## config.mk

```make
export PLATFORM = asap7
export DESIGN_NAME = mem_port_arbiter
export DESIGN_NICKNAME = d
export VERILOG_FILES = /design/src/rtl/mem_port_arbiter.sv
export SDC_FILE = /design/constraint.sdc
export NUM_CORES = 1
export LEC_CHECK = 0
export CAP_MARGIN = 20
export CORE_AREA = 1 1 16.1 16.3
export CORNER = TC
export CTS_CLUSTER_SIZE = 24
export DETAILED_ROUTE_END_ITERATION = 10
export DIE_AREA = 0 0 17.1 17.3
export DONT_BUFFER_PORTS = 1
export PLACE_DENSITY = 0.79
export SYNTH_ARGS = -nofsm -noshare
export SYNTH_HDL_FRONTEND = slang
export SYNTH_SLANG_ARGS = --single-unit
```

## constraint.sdc

```tcl
# times in ps, capacitances in fF
create_clock -name clock -period 640 [get_ports clock]
set_input_delay 32 -clock clock [delete_from_list [all_inputs] [get_ports clock]]
set_output_delay 32 -clock clock [all_outputs]
set_load 2 [all_outputs]
```

## src/rtl/mem_port_arbiter.sv

```systemverilog
// Arbitrates one memory port between instruction fetch and data access; data access wins
// unless it has starved fetch for MAX_DM_STREAK grants. Optional watchdog: ARB_TIMEOUT_EN.
module mem_port_arbiter #(
    parameter int ADDR_W         = 64,
    parameter int DATA_W         = 64,
    parameter int MAX_DM_STREAK  = 4,
    parameter int TIMEOUT_CYCLES = 16
) (
    input  logic              clock,
    input  logic              reset_n,
    input  logic              if_req,
    input  logic [ADDR_W-1:0] if_addr,
    output logic              if_valid,
    output logic [31:0]       if_rdata,
    input  logic              dm_req,
    input  logic              dm_we,
    input  logic [ADDR_W-1:0] dm_addr,
    input  logic [DATA_W-1:0] dm_wdata,
    output logic              dm_valid,
    output logic [DATA_W-1:0] dm_rdata,
    output logic              mem_req,
    output logic              mem_we,
    output logic [ADDR_W-1:0] mem_addr,
    output logic [DATA_W-1:0] mem_wdata,
    input  logic              mem_ready,
    input  logic [DATA_W-1:0] mem_rdata,
    output logic              busy,
    output logic              err
);

    typedef enum logic [1:0] {
        IDLE    = 2'd0,
        BUSY_IF = 2'd1,
        BUSY_DM = 2'd2
    } state_t;

    localparam int                  STREAK_W   = $clog2(MAX_DM_STREAK + 1);
    localparam logic [STREAK_W-1:0] STREAK_MAX = STREAK_W'(MAX_DM_STREAK);

    state_t              state_r, state_s;
    logic [STREAK_W-1:0] streak_r, streak_s;
    logic                if_valid_s, dm_valid_s, mem_req_s, mem_we_s, busy_s, err_s;
    logic [31:0]         if_rdata_s;
    logic [DATA_W-1:0]   dm_rdata_s, mem_wdata_s;
    logic [ADDR_W-1:0]   mem_addr_s;
    logic                grant_block_s;

`ifdef ARB_TIMEOUT_EN
    localparam int                TO_W    = $clog2(TIMEOUT_CYCLES + 1);
    localparam logic [TO_W-1:0]   TO_LAST = TO_W'(TIMEOUT_CYCLES - 1);
    logic [TO_W-1:0] wd_r, wd_s;
    logic            to_if_r, to_if_s, to_dm_r, to_dm_s;
`endif

    // Next-state, grant decision and next values of every registered output
    always_comb begin
        state_s       = state_r;
        streak_s      = streak_r;
        mem_req_s     = mem_req;
        mem_we_s      = mem_we;
        mem_addr_s    = mem_addr;
        mem_wdata_s   = mem_wdata;
        if_valid_s    = 1'b0;
        if_rdata_s    = 32'h0;
        dm_valid_s    = 1'b0;
        dm_rdata_s    = '0;
        err_s         = 1'b0;
        grant_block_s = 1'b0;
`ifdef ARB_TIMEOUT_EN
        wd_s    = '0;
        to_if_s = 1'b0;
        to_dm_s = 1'b0;
        // A timed-out access reports one cycle after leaving BUSY; no grant meanwhile
        if (to_if_r || to_dm_r) begin
            grant_block_s = 1'b1;
            if_valid_s    = to_if_r;
            dm_valid_s    = to_dm_r;
            err_s         = 1'b1;
        end else begin
            grant_block_s = 1'b0;
        end
`endif
        case (state_r)
            IDLE: begin
                if (!grant_block_s && dm_req && (!if_req || (streak_r < STREAK_MAX))) begin
                    state_s     = BUSY_DM;
                    mem_req_s   = 1'b1;
                    mem_we_s    = dm_we;
                    mem_addr_s  = dm_addr;
                    mem_wdata_s = dm_wdata;
                    if (if_req) begin
                        streak_s = (streak_r == STREAK_MAX) ? streak_r : streak_r + STREAK_W'(1);
                    end else begin
                        streak_s = '0;
                    end
                end else if (!grant_block_s && if_req) begin
                    state_s     = BUSY_IF;
                    mem_req_s   = 1'b1;
                    mem_we_s    = 1'b0;
                    mem_addr_s  = if_addr;
                    mem_wdata_s = '0;
                    streak_s    = '0;
                end else begin
                    state_s = IDLE;
                end
            end
            BUSY_IF, BUSY_DM: begin
                if (mem_ready) begin
                    state_s   = IDLE;
                    mem_req_s = 1'b0;
                    if (state_r == BUSY_IF) begin
                        if_valid_s = 1'b1;
                        if_rdata_s = mem_rdata[31:0];
                    end else begin
                        dm_valid_s = 1'b1;
                        dm_rdata_s = mem_rdata;
                    end
                end else begin
`ifdef ARB_TIMEOUT_EN
                    if (wd_r == TO_LAST) begin
                        state_s   = IDLE;
                        mem_req_s = 1'b0;
                        to_if_s   = (state_r == BUSY_IF);
                        to_dm_s   = (state_r == BUSY_DM);
                    end else begin
                        wd_s = wd_r + TO_W'(1);
                    end
`else
                    state_s = state_r;
`endif
                end
            end
            default: begin
                state_s   = IDLE;
                mem_req_s = 1'b0;
            end
        endcase
        busy_s = (state_s != IDLE);
    end

    // FSM state register
    always_ff @(posedge clock or negedge reset_n) begin
        if (!reset_n) begin
            state_r <= IDLE;
        end else begin
            state_r <= state_s;
        end
    end

    // Streak counter and registered outputs
    always_ff @(posedge clock or negedge reset_n) begin
        if (!reset_n) begin
            streak_r  <= '0;
            if_valid  <= 1'b0;
            if_rdata  <= 32'h0;
            dm_valid  <= 1'b0;
            dm_rdata  <= '0;
            mem_req   <= 1'b0;
            mem_we    <= 1'b0;
            mem_addr  <= '0;
            mem_wdata <= '0;
            busy      <= 1'b0;
            err       <= 1'b0;
        end else begin
            streak_r  <= streak_s;
            if_valid  <= if_valid_s;
            if_rdata  <= if_rdata_s;
            dm_valid  <= dm_valid_s;
            dm_rdata  <= dm_rdata_s;
            mem_req   <= mem_req_s;
            mem_we    <= mem_we_s;
            mem_addr  <= mem_addr_s;
            mem_wdata <= mem_wdata_s;
            busy      <= busy_s;
            err       <= err_s;
        end
    end

`ifdef ARB_TIMEOUT_EN
    // Watchdog counter and pending-timeout flags
    always_ff @(posedge clock or negedge reset_n) begin
        if (!reset_n) begin
            wd_r    <= '0;
            to_if_r <= 1'b0;
            to_dm_r <= 1'b0;
        end else begin
            wd_r    <= wd_s;
            to_if_r <= to_if_s;
            to_dm_r <= to_dm_s;
        end
    end
`endif

endmodule

```

# Yosys cells after proc, flatten, opt, wreduce, memory -nomap -nowiden
# Index checks and enable logic that the tools add are counted.
dict set report classes {
  muxes 30
  magnitude_cmp 1
  n_addsub 1
  n_reduce_logical 10
  eq_ne 6
}
# operator count
set ops {}
lappend ops {{$mux W64} 7}
lappend ops {{$mux W32} 3}
lappend ops {{$mux W1} 12}
lappend ops {{$mux W3} 4}
lappend ops {{$ne A3 B3 Y1 const B} 2}
lappend ops {{$mux W2} 2}
lappend ops {{$pmux W2 S2} 1}
lappend ops {{$reduce_and A2 Y1} 2}
lappend ops {{$reduce_bool A2 Y1} 2}
lappend ops {{$add A3 B1 Y3 const B} 1}
lappend ops {{$eq A3 B3 Y1 const B} 1}
lappend ops {{$lt A3 B3 Y1 const B} 1}
lappend ops {{$reduce_and A3 Y1} 1}
lappend ops {{$eq A2 B1 Y1 const B} 1}
lappend ops {{$eq A2 B2 Y1 const B} 1}
lappend ops {{$logic_not A2 Y1} 1}
lappend ops {{$ne A2 B2 Y1 const B} 1}
lappend ops {{$pmux W1 S2} 1}
lappend ops {{$reduce_or A2 Y1} 1}
lappend ops {{$logic_and A1 B1 Y1} 1}
lappend ops {{$logic_not A1 Y1} 1}
lappend ops {{$logic_or A1 B1 Y1} 1}
dict set report word_totals {
  register_bits 234
  in_bits 262
  output_inout_bits 230
  wordCells 59
}

# Longest topological paths before layout
# Gate-level depths: netlist (run 1).
dict set report depth {
  depth_word 6
  ltp_mapped 7
  ltp_nobuf 4
}

# Worst setup path before layout (run 1)
# Ideal clock, no wire load.
dict set report synth_path {
  kind {flip-flop to flip-flop}
  from {register state_r[1]}
  to {register mem_addr[23]}
  setup_slack_ps 409.3
  setup_ps 18.8
  path_stages_with_launch 6
  path_buffers 2
  synth_period_minus_slack_ps 230.7
  arrival_time_ps 211.9
  required_ps 621.2
  cell_sequence {DFFASRHQNx1 AND2x4 OA21x2 BUFx3 BUFx2 OA22x2}
}
dict set report synth_between {
  elab_chain_cells 2
}
# item line_no
set synth_lines {}
lappend synth_lines {{from (decl)} 40} ;# state_t state_r, state_s;
lappend synth_lines {{from (signal assigned)} 146} ;# state_r <= state_s;
lappend synth_lines {{$logic_not A2 Y1} 83} ;# case (state_r)
lappend synth_lines {{$reduce_and A2 Y1 (no source line)} --}
lappend synth_lines {{to (signal assigned)} 172} ;# mem_addr <= mem_addr_s;
lappend synth_lines {{to (decl)} 23} ;# output logic [ADDR_W-1:0] mem_addr,
# Every way passes these cells.
# A chain may end at the register's enable or synchronous reset.

# Worst setup path after layout (run 1)
dict set report layout_path {
  from {register state_r[0]}
  to {register mem_addr[11]}
}
# The elaborated chain is that of the path after synthesis.

==> results of run 1 <==
==> report_power, final <==
part	switching [W]	internal [W]	total [W]
sequential	0.0000496	0.000546	0.000596
combinational	0.000359	0.000292	0.000651
clock	0.000160	0.000202	0.000362
total	0.000568	0.00104	0.00161
==> cell type report <==
cell class	instances	area share (%)
sequential	234	44.3
multi-input combinational	376	19.4
inverter	236	5.16
clock inverter	4	0.146
clock buffer	44	3.41
tie	235	5.13
timing repair buffer	557	20.8
tap	112	1.63
==> per-stage QoR <==
| stage | utilization (%) | hold slack, ps | cell area [um2] | instances |
|---|---|---|---|---|
| final | 87.9 | -39.7 | 200 | 1798 |
| after global routing | 87.9 | -44.9 | 200 | 1798 |
| after CTS | 77.9 | -63.5 | 177 | 1496 |
| after detailed placement | 66.7 | 14.0 | 152 | 1198 |
| after global placement | 66.7 | 14.8 | 152 | 1198 |
| after floorplan | - | 10.8 | 153 | 1142 |
==> final timing paths <==
check,from,endpoint,slack [ps],depth (start not counted)
worst max register to register,state_r[0],mem_addr[11],215,7
worst min-delay path,if_addr[36],mem_addr[36],-40,2
worst max-delay path,state_r[0],mem_addr[11],215,7
min in group asynchronous,reset_n,mem_wdata[50],-35,3
max in group asynchronous,reset_n,mem_addr[36],515,4
worst min register to register,mem_addr[36],mem_addr[36],83,2
==> cells in the final DEF (no fill, tap or decap) <==
cell	count
OAI21x1	2
AO21x1	68
AND2x2	162
XOR2x2	1
AND4x1	1
INVx1	236
DFFASRHQNx1	234
OA22x2	64
AO221x1	1
AND5x1	1
BUFx4	3
BUFx6f	1
TIELOx1	1
AND2x4	1
AND3x1	4
NOR2x1	1
BUFx10	2
AO32x1	66
BUFx24	2
INVx3	4
BUFx8	33
TIEHIx1	234
OA21x2	3
MAJx2	1
BUFx3	4
BUFx2	556
==> kinds of logic after synthesis <==
family | Yosys count | synth area share, %
AOI/OAI and AO/OA | 204 | 16.6
and+or+nand+nor | 170 | 10.5
other | 2 | 0.0613
adders and majority gates | 1 | 0.0919
xor gates and xnor gates | 1 | 0.112
buffers and inverters | 297 | 10.5
DFF | 234 | 62.1
==> repair_timing <==
item,4_1_cts,5_1_grt
setup buffers,0,0
setup endpoints to repair,0,0
hold buffers,250,300
hold endpoints to repair,468,245
==> per-layer routing <==
metal | vias to the layer above | track usage [%]
M1 | 4138 | -
M2 | 6446 | 31.4
M3 | 2005 | 31.2
M4 | 396 | 10.5
M5 | 8 | 7.72
M6 | 0 | 0
M7 | - | 0
==> registers in the layout, summed over array words and instances, names as in the netlist <==
signal     flops
mem_we         1
if_valid       1
mem_wdata     64
mem_req        1
if_rdata      32
mem_addr      64
busy           1
dm_valid       1
dm_rdata      64
streak_r       3
state_r        2
==> worst max-delay path: cells and delay by family (launching register included) <==
family / cells / cell delay, ps
AO/OA/AOI/OAI: 3 / 83
flip-flops: 1 / 89
buffers and inverters: 3 / 137
AND/OR/NAND/NOR: 1 / 63
==> results by group, run 1 <==
Status
  – Status: complete, but fails checks
  – Failing checks: hold timing

Timing
  – RSZ-0062 raised after global routing: no
  – Worst Max-Slew Pin Slew: 278 ps
  – Min Hold Slack: -39.7 ps
  – Final setup viols: 0
  – Clock Skew: 7.49 ps
  – Worst rel slew slack: 13.0%
  – Fmax: 2350 MHz
  – Final slew viol count: 0
  – Tmin final: 425 ps
  – Final hold viol count: 240
  – Post-route setup slack: 215 ps
  – Tcrit/Tclk final: 66.4%
  – Setup TNS: 0 ps

Clock network
  – Clock slew at reported path FFs: 16 ps
  – CTS Buffer Depth: 3
  – Clock Sinks: 234
  – Clock latency at the later pin of the worst-skew pair: 99 ps
  – CTS Buf Count: 27
  – CTS root buf: BUFx4
  – TritonCTS clock tree: done
  – H-Tree Depth: 1

Layout
  – Filler Cell Count: 583
  – Diode count: 0
  – Sequential Area: 88.7 um2
  – Share of cells above drive strength 1: 49.6%
  – Footprint of the multi-input gates: 38.9 um2
  – Nets: 1929
  – Synth-to-layout area growth: 40.2%

Setup path
  – Crit path max fanout: 103
  – Arrival time worst endpoint: 506 ps
  – Critical path's largest stage delay: 99 ps
  – Worst path cell trace: AND2x4, OAI21x1, BUFx3, AO21x1, BUFx2, OA22x2, BUFx2
  – Critical path's slowest cell: BUFx3
  – Setup Crit Path Kind: flip-flop to flip-flop
  – Cell mode on critical path: BUFx2
  – Critical Path RT: 722 ps
  – Crit path launch type: flip-flop
  – CP Capture Type: flip-flop

Drt
  – Highest metal used: M6
  – Routed length on M2: 1100 um
  – Total via count in the routed design: 13000
  – Drt pass-1 iters: 5
  – Via/cell ratio: 7.23
  – WL M4: 1070 um
  – DRC violation total after the first TritonRoute iteration: 494
  – DRT antenna net count: 0
  – Routed len/inst: 2.77 um
  – DRC viols: 0
  – Final wirelength: 4990 um
  – M3 wire len: 2430 um

GRT
  – Gr ovfl total: 0
  – First-pass GRT wire length: 6030 um
  – GRT Overall Usage: 16.2%
  – Vias in the first global route: 10100
  – Largest net degree at the start of global routing: 218

Yosys
  – Synth Register Bits: 234
  – Unique masters post-synth: 22
  – Synth Cell Area: 143 um2
  – Leading post-synthesis cells by cell area: DFFASRHQNx1 (62%), AND2x2 (9.9%), INVx1 (7.2%), OA22x2 (6.5%), AO32x1 (5.4%)
  – Most common library cells after synthesis: INVx1 (236), DFFASRHQNx1 (234), AND2x2 (162)
  – Sequential area share after synthesis: 62.1%
  – Top_reg_cell synth: DFFASRHQNx1
  – Syn avg cell area: 0.157 um2
  – Post-synth ARST share: 100%
  – Leading area contributor after synthesis: DFFASRHQNx1
  – Mapped Cells: 909
  – Most common cell in the synthesized netlist: INVx1
  – Yosys top cell area share: 62.1%
  – Synth warn: 1

Die
  – Die area: 296 um2
  – Starting Density: 62.7%
  – Die H: 17.3 um
  – Cell Rows: 56
  – # IOs: 492
  – Die width: 17.1 um
  – Core ar.: 228 um2

Placement
  – Setup WS pre-CTS: 258 ps
  – DP Wirelength: 2480 um
  – Routability congestion estimate: 0.605
  – I/O Buffers: 0

Power and ir drop
  – Leak: 137 nW
  – Power Dens Cells: 8030 nW/um2
  – Final Total Pwr: 0.00161 W
  – Max VDD drop: 3.41 mV

Job
  – Max-cap viol count: 0

Min path
  – Hold WC Path Type: input port to flip-flop
No activity file was read; power rests on OpenSTA's default activity.
==> inputs of run 2 (changes only) <==
Settings changed: CORE_AREA 1 1 16.1 16.3 to not set, CORE_MARGIN set to 1, CORE_UTILIZATION set to 63, DIE_AREA 0 0 17.1 17.3 to not set.
Clock period 640 ps to 400 ps, I/O delays scaled along.
==> results by group, run 2 (synthesis results as in run 1) <==
Status
  – Status: complete, but fails checks
  – Failing checks: hold timing

Power and ir drop
  – Power Dens Cells: 13000 nW/um2
  – Leak: 138 nW
  – Clk pwr share: 23.2%
  – Internal power component: 0.00168 W
  – Net Sw Power: 0.000924 W
  – Sw Ratio: 35.4%
  – Comb power frac: 40.2%
  – Reg power frac: 36.7%
  – Max VDD drop: 6.16 mV
  – Final Total Pwr: 0.00261 W

Setup path
  – Critical Path RT: 483 ps
  – Crit path max fanout: 54
  – Setup Crit Path Kind: flip-flop to flip-flop
  – Arrival time worst endpoint: 404 ps
  – CP Capture Type: flip-flop
  – Crit path launch type: flip-flop

Die
  – Cell Rows: 55
  – Starting Density: 64.0%
  – Die area: 291 um2
  – Die H: 17.1 um
  – Core ar.: 223 um2
  – # IOs: 492
  – Die width: 17.1 um

GRT
  – Gr ovfl total: 0
  – Largest net degree at the start of global routing: 168
  – GRT Overall Usage: 16.5%
  – First-pass GRT wire length: 5920 um
  – Vias in the first global route: 10400

Layout
  – Share of cells above drive strength 1: 49.8%
  – Diode count: 0
  – Synth-to-layout area growth: 40.7%
  – Largest regs: dm_rdata: 64 flops, mem_addr: 64 flops, mem_wdata: 64 flops
  – Nets: 1934
  – Finished Cell Area: 201 um2
  – Sequential Area: 88.7 um2
  – Footprint of the multi-input gates: 38.9 um2
  – Commonest non-fill, non-tap cells in the layout: BUFx2 (557), INVx1 (236), DFFASRHQNx1 (234), TIEHIx1 (234), AND2x2 (162)
  – Filler Cell Count: 597
  – Most common cell after layout, fill and taps aside: BUFx2

Drt
  – DRT antenna net count: 0
  – Final wirelength: 5160 um
  – Drt pass-1 iters: 5
  – Routed len/inst: 2.86 um
  – Routed length on M2: 1120 um
  – Total via count in the routed design: 13100
  – DRC viols: 0
  – DRC violation total after the first TritonRoute iteration: 496
  – WL M4: 1110 um
  – Via/cell ratio: 7.25
  – M3 wire len: 2520 um

Timing
  – Setup TNS: 0 ps
  – RSZ-0062 raised after global routing: no
  – Fmax: 3120 MHz
  – Min Hold Slack: -53.0 ps
  – Worst rel slew slack: 43.9%
  – Tmin final: 321 ps
  – Final slew viol count: 0
  – Final hold viol count: 300
  – Final setup viols: 0
  – Worst Max-Slew Pin Slew: 180 ps
  – Clock Skew: 7.63 ps
  – Tcrit/Tclk final: 80.2%

Placement
  – Post-DP Area: 153 um2
  – I/O Buffers: 0
  – Routability congestion estimate: 0.596
  – DP Wirelength: 2500 um

Clock network
  – CTS root buf: BUFx4
  – Clock latency at the later pin of the worst-skew pair: 100 ps
  – CTS Buffer Depth: 3
  – Clock Sinks: 234
  – Clock slew at reported path FFs: 18 ps
  – H-Tree Depth: 1
  – CTS Buf Count: 27
  – TritonCTS clock tree: done

Min path
  – Hold WC Path Type: input port to flip-flop

Job
  – Max-cap viol count: 0
==> run 2: changes by cell type in the layout (fill, tap and decap cells not counted) <==
cell,before,now
BUFx2,556,557
BUFx8,33,34
INVx3,4,3
BUFx6f,1,5
BUFx24,2,1
BUFx10,2,4
==> run 2: metrics by stage <==
step                setup WS [ps]  instances  hold WS [ps]  utilization (%)
floorplan                     169       1142         -1.16                -
global placement              118       1200          2.52             68.4
detailed placement            115       1200          2.05             68.4
CTS                           106       1500         -75.6             80.1
global route                 75.3       1802         -57.1             90.1
finish                       79.0       1802         -53.0             90.1
==> run 2: path summary, 6_finish.rpt <==
check / startpoint / to / slack, ps / depth (start not counted)
max in group asynchronous: reset_n / mem_addr[27] / 268 / 5
min in group asynchronous: reset_n / mem_addr[11] / -18 / 4
worst min-delay path: if_addr[58] / mem_addr[58] / -53 / 2
worst max-delay path: streak_r[2] / mem_addr[6] / 79 / 6
worst min register to register: streak_r[1] / streak_r[2] / 77 / 2
worst max register to register: streak_r[2] / mem_addr[6] / 79 / 6
==> run 2: repair_timing <==
item	CTS	global route
setup buffers	0	0
endpoints found under the hold margin	468	310
hold buffers	251	301
==> run 2: worst max-delay path: stages, from the launching register on <==
cell and delay [ps]:
DFFASRHQNx1 74, OAI21x1 60, BUFx6f 49, AND2x2 37, BUFx2 19, OA22x2 22
BUFx2 18
==> run 2: routing by layer <==
layer,vias to the layer above,GRT usage [%]
M6,2,0
M4,389,11.3
M2,6439,30.7
M5,6,8.19
M7,-,0
M1,4149,-
M3,2077,32.1
==> run 2: layout make-up <==
cell class / instances / area share (%)
inverter: 236 / 5.14
clock inverter: 3 / 0.109
sequential: 234 / 44.2
timing repair buffer: 562 / 20.9
clock buffer: 46 / 3.60
multi-input combinational: 376 / 19.4
tie: 235 / 5.12
tap: 110 / 1.60
==> run 2: power groups by stage <==
| stage | registers, W | logic (W) | clock network (W) |
|---|---|---|---|
| CTS | 0.000942 | 0.000791 | 0.000582 |
| global route | 0.000960 | 0.00108 | 0.000614 |
| detailed placement | 0.000955 | 0.000712 | 0 |
| finish | 0.000955 | 0.00105 | 0.000604 |
| floorplan | 0.000944 | 0.000650 | 0 |
| global placement | 0.000951 | 0.000704 | 0 |
==> inputs of run 3 (changes only) <==
Clock period 400 ps to 330 ps, I/O delays scaled along.
==> results by group, run 3 (synthesis results as in run 1) <==
Job
  – Max-cap viol count: 0

Placement
  – DP Wirelength: 2500 um
  – I/O Buffers: 0
  – Setup WS pre-CTS: 67.6 ps
  – Routability congestion estimate: 0.594

Layout
  – Diode count: 0
  – Filler Cell Count: 629
  – Synth-to-layout area growth: 40.9%
  – Nets: 1937
  – Commonest non-fill, non-tap cells in the layout: BUFx2 (557), INVx1 (236), DFFASRHQNx1 (234), TIEHIx1 (234), AND2x2 (162)
  – Largest regs: dm_rdata: 64 flops, mem_addr: 64 flops, mem_wdata: 64 flops
  – Share of cells above drive strength 1: 49.9%
  – Most common cell after layout, fill and taps aside: BUFx2

GRT
  – Vias in the first global route: 10400
  – GRT Overall Usage: 16.8%
  – Gr ovfl total: 0
  – First-pass GRT wire length: 5990 um
  – Largest net degree at the start of global routing: 109

Setup path
  – Arrival time worst endpoint: 391 ps
  – CP Capture Type: flip-flop
  – Worst path cell trace: AND2x4, OAI21x1, BUFx6f, AO21x1, BUFx2, OA22x2
  – Critical path's slowest cell: DFFASRHQNx1
  – Crit path max fanout: 95
  – Crit path launch type: flip-flop
  – Critical path's largest stage delay: 81 ps
  – Setup Crit Path Kind: flip-flop to flip-flop
  – Critical Path RT: 409 ps

Status
  – Failing checks: hold timing
  – Status: complete, but fails checks

Timing
  – Tcrit/Tclk final: 94.7%
  – RSZ-0062 raised after global routing: no
  – Final setup viols: 0
  – Worst Max-Slew Pin Slew: 212 ps
  – Setup TNS: 0 ps
  – Post-route setup slack: 17.5 ps
  – Min Hold Slack: -56.7 ps
  – Final hold viol count: 219
  – Fmax: 3200 MHz
  – Tmin final: 312 ps
  – Final slew viol count: 0
  – Worst rel slew slack: 33.8%
  – Clock Skew: 8.85 ps

Clock network
  – Clock Sinks: 234
  – CTS root buf: BUFx4
  – TritonCTS clock tree: done
  – Cts hold-fix bufs: 251
  – Setup Buffers After CTS: 0
  – CTS Buffer Depth: 3
  – H-Tree Depth: 1
  – Clock slew at reported path FFs: 16 ps
  – Clock latency at the later pin of the worst-skew pair: 102 ps
  – CTS Buf Count: 27

Drt
  – Routed len/inst: 2.95 um
  – WL M4: 1160 um
  – Total via count in the routed design: 13400
  – Drt pass-1 iters: 5
  – M3 wire len: 2580 um
  – Routed length on M2: 1130 um
  – DRC violation total after the first TritonRoute iteration: 491
  – DRC viols: 0
  – Via/cell ratio: 7.39
  – Final wirelength: 5320 um
  – DRT antenna net count: 0

Die
  – Die width: 17.1 um
  – # IOs: 492
  – Cell Rows: 55
  – Starting Density: 64.0%
  – Die area: 291 um2
  – Die H: 17.1 um
  – Core ar.: 223 um2

Power and ir drop
  – Leak: 139 nW
  – Power Dens Cells: 15600 nW/um2
  – Final Total Pwr: 0.00313 W
  – Max VDD drop: 6.22 mV

Min path
  – Hold WC Path Type: input port to flip-flop
==> run 3: cell count changes in the layout (fill, tap and decap cells not counted) <==
| cell | delta |
|---|---|
| BUFx8 | +3 |
| INVx3 | -1 |
| BUFx10 | +1 |
| BUFx24 | -1 |
| BUFx3 | +3 |
| BUFx6f | -1 |
==> run 3: final cells by class <==
type	count	area, um2	area share [%]
Clock inverter	2	0.146	0.0725
Tap cell	110	3.21	1.59
Multi-Input combinational cell	376	38.9	19.3
Clock buffer	48	7.58	3.77
Tie cell	235	10.3	5.11
Sequential cell	234	88.7	44.1
Timing Repair Buffer	565	42.0	20.9
Inverter	236	10.3	5.13
==> run 3: worst paths after layout <==
path                        startpoint      endpoint  slack [ps]  cells after the start
hold reg to reg            streak_r[1]   streak_r[2]          77                      2
setup reg to reg            state_r[1]  mem_addr[53]          18                      6
setup / recovery            state_r[1]  mem_addr[53]          18                      6
min in group asynchronous      reset_n  if_rdata[22]          11                      6
hold / removal             dm_addr[49]  mem_addr[49]         -57                      2
max in group asynchronous      reset_n  mem_addr[41]         189                      7
==> run 3: power by group <==
group          internal [W]  leakage (nW)  switching, W  total (W)
Sequential          0.00106          37.9     0.0000974    0.00116
Combinational      0.000520          90.9      0.000698    0.00122
Clock              0.000434          10.3      0.000320   0.000755
==> run 3: per-layer routing <==
metal | part of all wire (%) | track usage, %
M5 | 8.4 | 8.56
M6 | 0.019 | 0
M7 | 0 | 0
M2 | 21 | 30.8
M4 | 22 | 11.3
M3 | 49 | 32.9
==> run 3: through the flow <==
| step | area (um2) | hold slack, ps | cells | util [%] |
|---|---|---|---|---|
| 2_1_floorplan | 153 | -4.66 | 1142 | - |
| 3_3_place_gp | 153 | -0.989 | 1203 | 68.6 |
| 3_5_place_dp | 153 | -1.47 | 1203 | 68.6 |
| 4_1_cts | 179 | -79.9 | 1504 | 80.4 |
| 5_1_grt | 201 | -60.4 | 1806 | 90.2 |
| 6_report | 201 | -56.7 | 1806 | 90.2 |
==> run 3: critical path: cells and delay by family (launching register included) <==
kind / cells / cell delay (ps)
flops: 1 / 81
simple gates: 1 / 34
compound gates: 3 / 68
buf+inv: 2 / 73
